`config.mk`:
```
export PLATFORM = ihp-sg13g2
export DESIGN_NAME = branch_redirect
export DESIGN_NICKNAME = d
export VERILOG_FILES = /design/src/rtl/branch_redirect.sv
export SDC_FILE = /design/constraint.sdc
export NUM_CORES = 1
export LEC_CHECK = 0
export BUFFER_PORTS_ARGS = -buffer_cell sg13g2_buf_2
export CORE_UTILIZATION = 59
export CTS_BUF_LIST = sg13g2_buf_4
export DETAILED_ROUTE_END_ITERATION = 10
export GPL_TIMING_DRIVEN = 0
export PLACE_DENSITY = 0.89
export SYNTH_ARGS = -nofsm -noshare
export SYNTH_HDL_FRONTEND = slang
export SYNTH_SLANG_ARGS = --single-unit
```
`constraint.sdc`:
```
create_clock -name clk -period 3.1 [get_ports clk]
set_input_delay 0.465 -clock clk [delete_from_list [all_inputs] [get_ports clk]]
set_output_delay 0.465 -clock clk [all_outputs]
set_load 0.02 [all_outputs]
```
`src/rtl/branch_redirect.sv`:
```
// ----------------------------------------------------------------------------
// branch_redirect
//   Execute-side branch/jump resolver paired with the fetch stage. Resolves a
//   decoded control-flow instruction, issues a one-cycle redirect with the
//   target PC, then squashes the SHADOW wrong-path instructions that fetch had
//   already delivered. Also produces the JAL/JALR link writeback and a sticky
//   misaligned-target error.
//
// Ports
//   clk, reset          : clock, synchronous active-high reset
//   in_valid            : instruction fields valid this cycle
//   in_pc, in_imm       : instruction PC and sign-extended immediate
//   in_rs1_val/rs2_val  : register operands
//   in_funct3           : branch condition (RV32I encoding)
//   in_is_branch/jal/jalr : instruction type (priority jal > jalr > branch)
//   redirect/redirect_pc: one-cycle redirect pulse and its target
//   squash              : current in_valid instruction is wrong-path
//   link_we/link_data   : link writeback strobe and in_pc+4
//   misalign_err        : sticky misaligned-target flag
//   taken_count         : number of redirects issued (wraps)
// ----------------------------------------------------------------------------
module branch_redirect #(
    parameter int XLEN   = 32,
    parameter int SHADOW = 2,
    parameter int CNTW   = 16
) (
    input  logic            clk,
    input  logic            reset,
    input  logic            in_valid,
    input  logic [XLEN-1:0] in_pc,
    input  logic [XLEN-1:0] in_imm,
    input  logic [XLEN-1:0] in_rs1_val,
    input  logic [XLEN-1:0] in_rs2_val,
    input  logic [2:0]      in_funct3,
    input  logic            in_is_branch,
    input  logic            in_is_jal,
    input  logic            in_is_jalr,
    output logic            redirect,
    output logic [XLEN-1:0] redirect_pc,
    output logic            squash,
    output logic            link_we,
    output logic [XLEN-1:0] link_data,
    output logic            misalign_err,
    output logic [CNTW-1:0] taken_count
);

    typedef enum logic {
        ST_IDLE   = 1'b0,
        ST_SHADOW = 1'b1
    } state_t;

    localparam logic [2:0] SHADOW_INIT = 3'(SHADOW);

    state_t          state_q, state_d;
    logic [2:0]      shadow_cnt_q, shadow_cnt_d;
    logic            redirect_q, redirect_d;
    logic [XLEN-1:0] redirect_pc_q, redirect_pc_d;
    logic            link_we_q, link_we_d;
    logic [XLEN-1:0] link_data_q, link_data_d;
    logic            misalign_q, misalign_d;
    logic [CNTW-1:0] taken_count_q, taken_count_d;

    logic signed [XLEN-1:0] rs1_s;
    logic signed [XLEN-1:0] rs2_s;
    logic                   cond_true;
    logic                   is_jump;
    logic                   take;
    logic [XLEN-1:0]        target;

    assign rs1_s = in_rs1_val;
    assign rs2_s = in_rs2_val;

    // Branch condition; funct3 010/011 are reserved and simply never taken.
    always_comb begin
        cond_true = 1'b0;
        case (in_funct3)
            3'b000:  cond_true = (in_rs1_val == in_rs2_val);
            3'b001:  cond_true = (in_rs1_val != in_rs2_val);
            3'b100:  cond_true = (rs1_s <  rs2_s);
            3'b101:  cond_true = (rs1_s >= rs2_s);
            3'b110:  cond_true = (in_rs1_val <  in_rs2_val);
            3'b111:  cond_true = (in_rs1_val >= in_rs2_val);
            default: cond_true = 1'b0;
        endcase
    end

    // JAL wins over JALR, so only a lone JALR uses the register-relative target.
    always_comb begin
        is_jump = in_is_jal | in_is_jalr;
        take    = is_jump | (in_is_branch & cond_true);
        if (!in_is_jal && in_is_jalr) begin
            target = (in_rs1_val + in_imm) & ~XLEN'(1);
        end else begin
            target = in_pc + in_imm;
        end
    end

    always_comb begin
        state_d       = state_q;
        shadow_cnt_d  = shadow_cnt_q;
        redirect_d    = 1'b0;
        redirect_pc_d = redirect_pc_q;
        link_we_d     = 1'b0;
        link_data_d   = link_data_q;
        misalign_d    = misalign_q;
        taken_count_d = taken_count_q;

        case (state_q)
            ST_IDLE: begin
                if (in_valid && take) begin
                    if (target[1:0] != 2'b00) begin
                        misalign_d = 1'b1;
                    end else begin
                        redirect_d    = 1'b1;
                        redirect_pc_d = target;
                        taken_count_d = taken_count_q + CNTW'(1);
                        state_d       = ST_SHADOW;
                        shadow_cnt_d  = SHADOW_INIT;
                        if (is_jump) begin
                            link_we_d   = 1'b1;
                            link_data_d = in_pc + XLEN'(4);
                        end
                    end
                end
            end
            ST_SHADOW: begin
                // Only delivered (valid) wrong-path instructions consume the shadow.
                if (in_valid) begin
                    shadow_cnt_d = shadow_cnt_q - 3'd1;
                    if (shadow_cnt_q == 3'd1) begin
                        state_d = ST_IDLE;
                    end
                end
            end
            default: state_d = ST_IDLE;
        endcase
    end

    always_ff @(posedge clk) begin
        if (reset) begin
            state_q       <= ST_IDLE;
            shadow_cnt_q  <= 3'd0;
            redirect_q    <= 1'b0;
            redirect_pc_q <= '0;
            link_we_q     <= 1'b0;
            link_data_q   <= '0;
            misalign_q    <= 1'b0;
            taken_count_q <= '0;
        end else begin
            state_q       <= state_d;
            shadow_cnt_q  <= shadow_cnt_d;
            redirect_q    <= redirect_d;
            redirect_pc_q <= redirect_pc_d;
            link_we_q     <= link_we_d;
            link_data_q   <= link_data_d;
            misalign_q    <= misalign_d;
            taken_count_q <= taken_count_d;
        end
    end

    assign squash       = (state_q == ST_SHADOW) & in_valid;
    assign redirect     = redirect_q;
    assign redirect_pc  = redirect_pc_q;
    assign link_we      = link_we_q;
    assign link_data    = link_data_q;
    assign misalign_err = misalign_q;
    assign taken_count  = taken_count_q;

endmodule

```
Word level (Yosys, flattened, before mapping)
Index checks and enable logic that the tools add are counted. Widths: inputs -> output; s select.

Flip-flop bits (word level): 87. Input bits: 137. Word-level logic and storage cells: 58. Output and inout port bits: 84.

Magnitude comparators: 4. Add/subtract/negate cells: 5. Reductions and logical operators: 11. Multiplexer cells: 12. Equal/unequal tests: 11. Bitwise logic cells: 7.

Operators with widths (count): $add 32x32->32 (2); $ge 32x32->1 (2); $lt 32x32->1 (2); $add 32x3->32 const B (1); $eq 32x32->1 (1); $mux 32 (1); $ne 32x32->1 (1); $add 16x1->16 const B (1); $eq 3x3->1 const B (4); $mux 3 (3); $reduce_and 3->1 (3); $eq 3x1->1 const B (2); $ne 2x2->1 const B (3); $pmux 1 s6 (1); $pmux 3 s2 (1); $mux 1 (5); $reduce_and 4->1 (1); $reduce_or 4->1 (1); $logic_not 3->1 (1); $not 1->1 (3); $sub 3x1->3 const B (1); $and 1x1->1 (2); $logic_and 1x1->1 (2); $or 1x1->1 (2); 4 further kinds (4).

Depth between registers and ports, before layout
Gate-level depths: netlist of the first run.

Word-level depth: 7. Depth in mapped cells: 17. Depth with buffers taken out: 13.

Worst setup path before layout of the first run
OpenSTA, ideal clock, no wires.

Kind: input -> register. From: input in_pc[4]. To: register link_data_q[31] (netlist: link_data[31]). Buffers on the path: 4. Arrival time: 2.711 ns. Path slack: 0.265 ns. Data required time: 2.976 ns. Setup time: 0.124 ns. Stages on the path: 17. Path through: buf_16 > and4_1 > buf_2 > and4_2 > nand4_1 > nor4_2 > nand4_1 > nor3_2 > and4_2 > and3_1 > buf_8 > and4_1 > buf_8 > nand4_1 > xnor2_1 > o21ai_1 > nor2_1.

Longest elaborated chain between the ends: 1.

Ends and longest elaborated chain: start: declaration (RTL line 30) `input logic [XLEN-1:0] in_pc,`; $add 32x3->32 (RTL line 121) `link_data_d = in_pc + XLEN'(4);`; end signal: assignment (RTL line 155) `link_data_q <= link_data_d;`; end: declaration (RTL line 59) `logic [XLEN-1:0] link_data_q, link_data_d;`.

Every way passes these cells. A chain may end at the register's enable or synchronous reset.

Final worst setup path of the first run
From: input in_pc[2]. To: register link_data_q[31] (netlist: link_data[31]).

Same word-level chain as after synthesis.

==> results.cfg, run 1 <==
[clock_network]
cts_tree = done
cts_max_path_buffers = 2
cts-htree-levels = 4
ctsRootBufferMaster = buf_4
insertion_delay_ps = 310
numCtsBuffers = 17
clk_pin_slew_ps = 50
cts.sinks = 87

[floorplan]
die_y_um = 202.0
core_um2 = 27070
die_area_um2 = 40800
die_w_um = 202.0
ioPinCount = 221
initial_core_util_pct = 60.77
nWellTaps = 0
core.rowCount = 43

[route]
dr_wl_metal3_mm = 18.83
wl_mm = 44.46
drt_iter0_markers = 837
dr.pass1.iters = 5
vias = 10448
wire_per_inst_um = 26.23
route.metal4.wl_mm = 3.418
drc = 0
vias_per_cell = 6.164
wl_metal2_mm = 22.14
ant_nets = 0

[synth]
synth_cell_types = 34
avgSynthCellArea_um2 = 12.07
synth_flop_cell = dfrbpq_1
yosys.area.top_type_share_pct = 25.91
yosys.area.top_type = dfrbpq_1
synth_common_cells = nor2_1, a21oi_1, nand2_1
syn_inst = 1363
yosysWarnings = 1
yosysSeqAreaShare_pct = 25.91
synthTopCellsByArea = dfrbpq_1, xnor2_1, nor2_1
yosysMostFrequentCell = nor2_1
netlist_area_um2 = 16450
ys_ff_latch = 87

[power]
swShare_pct = 27.80
cellLeakagePower_nw = 573.8
power.net_switching_mw = 0.8293
finalPower_mw = 2.983
pwr-share-comb_pct = 29.3
intPower_mw = 2.154
ir_drop_uv = 4544
power_frac_clock_pct = 16.6
pwr-share-seq_pct = 54.1
power_density_nw_per_um2 = 154.7

[sta]
drv_fanout = 1
period_share_pct = 97.58
max_slew_margin_pct = 84.17
post-route-min-period_ps = 3025
fmax_mhz = 330.6
worst_slew_pin_slew_ps = 396.9
slew_viol_final = 0
setup_violations = 0
hold_viol = 0
fin_worst_skew_ps = 7.753

[cells_and_area]
drive_gt1_share_pct = 12.33
final_nets = 1825
stdcell_count = 1695
seqCellArea_um2 = 4262
post-route-util_pct = 71.26
syn_to_final_growth_pct = 17.26
antenna_cells = 0
fillers = 1405
multi_input_area_um2 = 10740

[critical_path]
max_stage_delay_ps = 260
r2r_cells = 11
crit_path_end_kind = register
r2r_end = redirect_pc[14]
crit_type = primary input to register
reg2reg_slack_ps = 1450
path_cells = buf_8 -> buf_1 -> and4_1 -> buf_2 -> and4_2 -> nand4_1 -> nor4_2 -> nand4_1 -> buf_2 -> nor3_2 -> and4_2 -> and3_1 -> buf_8 -> and4_1 -> buf_8 -> nand4_1 -> xnor2_1 -> o21ai_1 -> nor2_1
path_buf_inv = 6
cp_max_fo = 8
required_ps = 3280
crit_slowest_cell = nor4_2
start_kind = primary input
arrival_ps = 3200
reg2reg_from = state_q
cp_top_family = simple AND/OR/NAND/NOR gates

[global_routing]
overflow = 0
grtUsageTotal_pct = 14.10
grt_max_degree = 17
grt_pass1_vias = 9980
grt_pass1_wl_mm = 66.64
antenna_found_initial = 0

[worst_hold_path]
worstHoldPathCells = 1
hp-class = register to register
min_from = redirect_pc[1]
min_delay_worst_endpoint = redirect_pc[1]

[placement]
port_buffers = 139
dp_hpwl_mm = 37.46
placedCellCount = 1648
gp_congestion = 0.6127

[outcome]
status = finished with violations
violations = fanout limit

[job]
maxCapViolations = 0
metal layers:
| layer | share of wire, % | vias up | track usage (%) |
|---|---|---|---|
| Metal1 | - | 5236 | - |
| Metal2 | 50 | 4678 | 35.46 |
| Metal3 | 42 | 526 | 21.36 |
| Metal4 | 7.7 | 8 | 1.320 |
| Metal5 | 0.16 | - | 0 |
what timing repair did:
item	CTS	global route
endpoints found under the setup margin	25	39
resized for setup	5	8
hold buffers	0	0
setup buffers	15	9
pin swaps	1	16
sequential cells by signal, summed over array words and instances, names as in the netlist:
name          cells
link_data        32
redirect_pc      32
taken_count      16
shadow_cnt_q      3
link_we           1
misalign_err      1
redirect          1
state_q           1
placed cells by master (no fill, tap or decap), types with 2 or more instances in the layout:
cell type,instances
nor2_1,186
buf_2,172
buf_1,166
a21oi_1,133
nand2_1,122
xnor2_1,107
o21ai_1,96
dfrbpq_1,87
tiehi,87
inv_1,69
nand3_1,49
nor3_1,49
nand2b_1,41
xor2_1,35
a221oi_1,35
and2_1,34
or2_1,30
nor2b_1,28
buf_4,26
nand4_1,24
a21o_1,19
a22oi_1,17
or3_1,16
and3_1,15
nor4_1,13
mux2_1,9
nand3b_1,8
and4_1,6
or4_1,5
buf_8,4
nor4_2,3
and4_2,2
through the flow:
step	hold slack (ps)	setup TNS [ps]	cell area (um2)	setup WS (ps)
after floorplan	301.0	0	17080	265.3
after global placement	262.8	-1303	18340	-76.79
after detailed placement	266.4	-17010	18770	-630.9
after CTS	279.9	0	19200	3.582
after global routing	289.0	-74.71	19290	-20.21
final	275.9	0	19290	74.97
final cells by class:
type / count / area share, %
sequential: 87 / 22.09
timing repair buffer: 220 / 9.838
tie: 87 / 3.273
multi-input combinational: 1083 / 55.67
clock inverter: 9 / 0.2540
buffer: 132 / 5.897
clock buffer: 17 / 1.279
inverter: 60 / 1.693
worst max path at each step:
stage / startpoint / slack [ps] / to / cells past startpoint
after floorplan: in_pc[4] / 270 / link_data[31] / 17
after global routing: in_rs1_val[28] / -20 / redirect_pc[14] / 21
after global placement: in_rs1_val[26] / -80 / redirect_pc[19] / 17
after CTS: in_rs1_val[28] / 4 / shadow_cnt_q[2] / 30
after detailed placement: in_rs1_val[26] / -630 / redirect_pc[19] / 20
final: in_pc[2] / 70 / link_data[31] / 19
cells by family (layout without fill, tap and decap cells):
| group | after synthesis | after routing | synth area share, % |
|---|---|---|---|
| AND/OR/NAND/NOR | 632 | 632 | 33.32 |
| multiplexers | 9 | 9 | 0.9926 |
| buffers and inverters | 192 | 438 | 8.901 |
| XOR/XNOR | 142 | 142 | 12.53 |
| AO/OA/AOI/OAI | 300 | 300 | 18.30 |
| other | 1 | 87 | 0.04412 |
| flip-flops | 87 | 87 | 25.91 |
power by group through the flow:
| stage | Combinational, mW | Clock [mW] | Sequential, mW |
|---|---|---|---|
| after global placement | 0.799 | 0 | 1.63 |
| final | 0.874 | 0.495 | 1.61 |
| after global routing | 0.955 | 0.537 | 1.62 |
| after CTS | 0.855 | 0.502 | 1.61 |
| after floorplan | 0.568 | 0 | 1.66 |
| after detailed placement | 0.847 | 0 | 1.64 |
No activity file was read; power rests on OpenSTA's default activity.
==> inputs of run 2 (changes only) <==
==> config.mk (replaced) <==
export PLATFORM = ihp-sg13g2
export DESIGN_NAME = branch_redirect
export DESIGN_NICKNAME = d
export VERILOG_FILES = /design/src/rtl/branch_redirect.sv
export SDC_FILE = /design/constraint.sdc
export NUM_CORES = 1
export LEC_CHECK = 0
export CORE_ASPECT_RATIO = 0.75
export CORE_UTILIZATION = 67
export CTS_BUF_LIST = sg13g2_buf_4
export CTS_CLUSTER_SIZE = 8
export DETAILED_ROUTE_END_ITERATION = 10
export DONT_BUFFER_PORTS = 1
export GPL_TIMING_DRIVEN = 0
export PLACE_DENSITY = 0.88
export SYNTH_ARGS = -nofsm -noshare
export SYNTH_HDL_FRONTEND = slang
export SYNTH_SLANG_ARGS = --single-unit
==> run 2 against run 1 <==
Against the previous run:
- the run still ends with fanout limit unresolved
- via count decreased by 3.6%
- clock skew increased by 9.8 ps
- register-to-register slack improved by 30 ps
- sequential power increased by 3%
- total power decreased by 1.5%
- utilization increased by 3.9 points
- sequential cell count unchanged
- clock power increased by 2%
- first-iteration DRC count decreased by 0.12%
- critical endpoint is now redirect_pc[24]
==> results.cfg, run 2 (same netlist as run 1, synthesis figures left out) <==
[placement]
dp_hpwl_mm = 37.14
gp_congestion = 0.5424
postPlaceCellArea_um2 = 17510
port_buffers = 0
placedCellCount = 1509

[power]
power_frac_clock_pct = 17.1
pwr-share-comb_pct = 26.5
intPower_mw = 2.108
power_density_nw_per_um2 = 163.8
swShare_pct = 28.27
ir_drop_uv = 3553
cellLeakagePower_nw = 446.0
power.net_switching_mw = 0.8311
pwr-share-seq_pct = 56.3
finalPower_mw = 2.939

[cells_and_area]
drive_gt1_share_pct = 4.404
antenna_cells = 0
final_nets = 1674
final_cell_mix = nor2_1, buf_1, a21oi_1, nand2_1, xnor2_1
design_area_um2 = 17940
syn_to_final_growth_pct = 9.055
layout_commonest_cell = nor2_1
stdcell_count = 1544

[floorplan]
die_w_um = 215.9
core_um2 = 23880
nWellTaps = 0
core.rowCount = 35
initial_core_util_pct = 68.90
die_area_um2 = 36860
ioPinCount = 221
die_y_um = 170.7

[global_routing]
antenna_found_initial = 0
grt_pass1_wl_mm = 66.95
grtUsageTotal_pct = 15.81
grt_max_degree = 17
grt_pass1_vias = 9826
overflow = 0

[sta]
slew_viol_final = 0
worst_slew_pin_slew_ps = 333.0
fmax_mhz = 329.5
fin_tns_setup_ps = 0
setup_violations = 0
fin_worst_skew_ps = 17.58
max_slew_margin_pct = 86.72
period_share_pct = 97.91
drv_fanout = 1
whs_ps = 335.8
hold_viol = 0
post-route-min-period_ps = 3035

[outcome]
status = finished with violations
violations = fanout limit

[route]
drt_iter0_markers = 836
vias = 10077
dr_wl_metal3_mm = 21.76
wire_per_inst_um = 28.91
wl_mm = 44.64
wl_metal2_mm = 19.66
vias_per_cell = 6.527
drc = 0
dr.pass1.iters = 5
route.metal4.wl_mm = 3.060
ant_nets = 0

[clock_network]
numCtsBuffers = 17
cts.sinks = 87
clk_pin_slew_ps = 70
cts_hold_buf = 0
ctsRootBufferMaster = buf_4
cts-htree-levels = 4
insertion_delay_ps = 310
cts_tree = done
cts_max_path_buffers = 2

[job]
maxCapViolations = 0

[critical_path]
arrival_ps = 3210
crit_type = primary input to register
crit_path_end_kind = register
reg2reg_from = taken_count[2]
crit_start = in_rs1_val[26]
start_kind = primary input
required_ps = 3270
cp_max_fo = 8

[worst_hold_path]
min_from = in_pc[0]
hp-class = primary input to register
-- run 2: changes by cell type in the layout (fill, tap and decap cells not counted) --
cell     change
nand2_2      +1
nand2_1      -1
buf_1        -9
buf_2      -142
-- run 2: stage by stage --
step,util [%],setup WS [ps]
global route,75.14,-16.90
CTS,74.79,17.44
floorplan,-,265.3
global placement,71.51,-173.9
detailed placement,73.34,-788.2
finish,75.14,64.91
-- run 2: path summary, 6_finish.rpt --
path	slack, ps	to	cells past startpoint
setup reg to reg	1480	taken_count[15]	9
hold / removal	340	link_data[0]	4
setup / recovery	60	redirect_pc[24]	19
hold reg to reg	350	redirect_pc[0]	1
-- run 2: power by group through the flow --
| stage | clock [mW] | combinational, mW | sequential (mW) |
|---|---|---|---|
| 2_1_floorplan | 0 | 0.568 | 1.66 |
| 3_3_place_gp | 0 | 0.694 | 1.68 |
| 3_5_place_dp | 0 | 0.743 | 1.68 |
| 4_1_cts | 0.502 | 0.750 | 1.66 |
| 5_1_grt | 0.538 | 0.851 | 1.66 |
| 6_report | 0.504 | 0.780 | 1.66 |
-- run 2: layer usage --
layer | GRT usage, % | part of all wire, %
Metal5 | 0 | 0.35
Metal4 | 0.8175 | 6.9
Metal3 | 27.65 | 49
Metal2 | 35.54 | 44
-- run 2: area by class of cell --
class                           instances  area (um2)
Multi-Input combinational cell       1083       10740
Clock buffer                           17       246.8
Inverter                               60       326.6
Buffer                                132        1138
Clock inverter                          9       48.99
Fill cell                            1172        5937
Timing Repair Buffer                   69       544.3
Tie cell                               87       631.4
Sequential cell                        87        4262
-- run 2: repair_timing --
action,4_1_cts,5_1_grt
setup buffers,3,6
pin swaps,1,8
cloned,0,0
setup endpoints to repair,30,36
gates resized for setup,8,7
-- run 2: critical path, stage by stage --
cell and delay (ps):
buf_2 70, buf_2 130, xnor2_1 120, nand4_1 150
or4_1 260, nor4_2 140, nand3_1 170, buf_1 110
or3_1 150, xnor2_1 90, a22oi_1 200, nand3_1 140
a21o_1 140, buf_2 110, and2_1 100, buf_2 120
buf_8 110, nor2_1 230, a21o_1 180
==> inputs of run 3 (changes only) <==
==> constraint.sdc (replaced) <==
create_clock -name clk -period 3.2 [get_ports clk]
set_input_delay 0.64 -clock clk [delete_from_list [all_inputs] [get_ports clk]]
set_output_delay 0.64 -clock clk [all_outputs]
set_load 0.02 [all_outputs]
==> run 3 against run 2 <==
Against the previous run:
- the flow still finishes with violations (fanout limit)
- hold slack improved by 11 ps
- design area increased by 0.32%
- clock-buffer cell count unchanged
- critical path depth unchanged
- total power decreased by 3.1%
- global-route usage about the same
- sequential cell count unchanged
- sequential share of layout area decreased by 0.077 points
- clock skew decreased by 1.3 ps
- die area unchanged
- cell count increased by 0.19%
- sequential power decreased by 4%
- critical path type unchanged
- critical endpoint unchanged
- largest power group unchanged
==> results.cfg, run 3 (same netlist as run 1, synthesis figures left out) <==
[worst_hold_path]
worstHoldPathCells = 1
min_from = redirect_pc[0]
min_delay_worst_endpoint = redirect_pc[0]
hp-class = register to register

[critical_path]
crit_type = primary input to register
reg2reg_from = taken_count[2]
r2r_end = taken_count[15]
crit_path_end_kind = register
path_cells = buf_2 -> buf_4 -> xnor2_1 -> nand4_1 -> or4_1 -> nor4_2 -> nand3_1 -> buf_1 -> or3_1 -> xnor2_1 -> a22oi_1 -> nand3_1 -> a21o_1 -> buf_4 -> and2_2 -> buf_4 -> buf_8 -> nor2_1 -> a21o_1
reg2reg_slack_ps = 1580
path_buf_inv = 6
r2r_cells = 9
max_stage_delay_ps = 260
cp_max_fo = 8
cp_top_family = simple AND/OR/NAND/NOR gates
arrival_ps = 3360
cp_common_cell = buf_4
start_kind = primary input
crit_slowest_cell = or4_1
required_ps = 3370

[placement]
dp_hpwl_mm = 37.14
port_buffers = 0
gp_congestion = 0.5424
place_ws_ps = -863.2
postPlaceCellArea_um2 = 17510
placedCellCount = 1509

[sta]
setup_ws_ps = 10.44
fmax_mhz = 313.5
setup_violations = 0
slew_viol_final = 0
period_share_pct = 99.67
worst_slew_pin_slew_ps = 329.5
post-route-min-period_ps = 3190
hold_viol = 0
drv_fanout = 1
fin_worst_skew_ps = 16.25
max_slew_margin_pct = 86.86

[clock_network]
numCtsBuffers = 17
cts_tree = done
cts_hold_buf = 0
cts_max_path_buffers = 2
cts-htree-levels = 4
clk_pin_slew_ps = 50
insertion_delay_ps = 310
ctsRootBufferMaster = buf_4
cts.sinks = 87

[route]
drc = 0
ant_nets = 0
drt_iter0_markers = 858
vias_per_cell = 6.511
wl_mm = 44.76
wire_per_inst_um = 28.93
vias = 10072
dr.pass1.iters = 5

[global_routing]
grt_pass1_wl_mm = 67.04
antenna_found_initial = 0
grt_max_degree = 17
grt_pass1_vias = 9849
grtUsageTotal_pct = 15.83
overflow = 0

[outcome]
violations = fanout limit
status = finished with violations

[power]
power_density_nw_per_um2 = 158.3
ir_drop_uv = 3462
cellLeakagePower_nw = 443.2

[floorplan]
ioPinCount = 221
die_y_um = 170.7
core_um2 = 23880
die_area_um2 = 36860
core.rowCount = 35
die_w_um = 215.9
nWellTaps = 0
initial_core_util_pct = 68.90

[cells_and_area]
final_nets = 1677
stdcell_count = 1547
syn_to_final_growth_pct = 9.407
post-route-util_pct = 75.38
fillers = 1170
drive_gt1_share_pct = 4.590
design_area_um2 = 18000
final_cell_mix = nor2_1, buf_1, a21oi_1, nand2_1, xnor2_1
layout_commonest_cell = nor2_1
antenna_cells = 0

[job]
maxCapViolations = 0
-- run 3: worst max-delay path by stage --
| stage | start | end | cells past startpoint |
|---|---|---|---|
| final | in_rs1_val[26] | redirect_pc[24] | 19 |
| after CTS | in_rs1_val[28] | redirect_pc[14] | 20 |
| after global routing | in_pc[2] | link_data[31] | 18 |
| after detailed placement | in_rs1_val[26] | redirect_pc[14] | 20 |
| after floorplan | in_pc[4] | link_data[31] | 17 |
| after global placement | in_rs1_val[26] | redirect_pc[14] | 17 |
-- run 3: metal layers --
metal	up-vias	wire length [um]	share of wire [%]	global-route usage, %
Metal3	551	21690	48	27.60
Metal2	4572	19630	44	35.57
Metal4	21	3217	7.2	0.8776
Metal1	4928	-	-	-
Metal5	-	215	0.48	0.06728
-- run 3: report_power, final --
part,switching [mW],internal [mW]
clock network,0.282,0.203
logic,0.461,0.299
registers,0.0607,1.54
total,0.803,2.05
-- run 3: repair_timing --
| item | 4_1_cts | 5_1_grt |
|---|---|---|
| setup endpoints to repair | 34 | 39 |
| pin swaps | 2 | 10 |
| gates resized for setup | 10 | 12 |
| setup buffers | 3 | 9 |
-- run 3: through the flow --
step                      power, mW  hold WS [ps]  setup TNS (ps)
after global placement        2.299         315.3           -3065
after CTS                     2.821         358.6               0
after detailed placement      2.348         318.4          -22920
final                         2.850         346.9               0
after floorplan               2.162         301.0               0
after global routing          2.959         365.9          -104.2
-- run 3: layout make-up --
type | count | area (um2) | area share [%]
Sequential cell | 87 | 4262 | 23.68
Multi-Input combinational cell | 1083 | 10740 | 59.70
Inverter | 60 | 326.6 | 1.815
Timing Repair Buffer | 72 | 584.2 | 3.246
Tie cell | 87 | 631.4 | 3.508
Clock inverter | 9 | 48.99 | 0.2722
Clock buffer | 17 | 246.8 | 1.371
Buffer | 132 | 1154 | 6.411
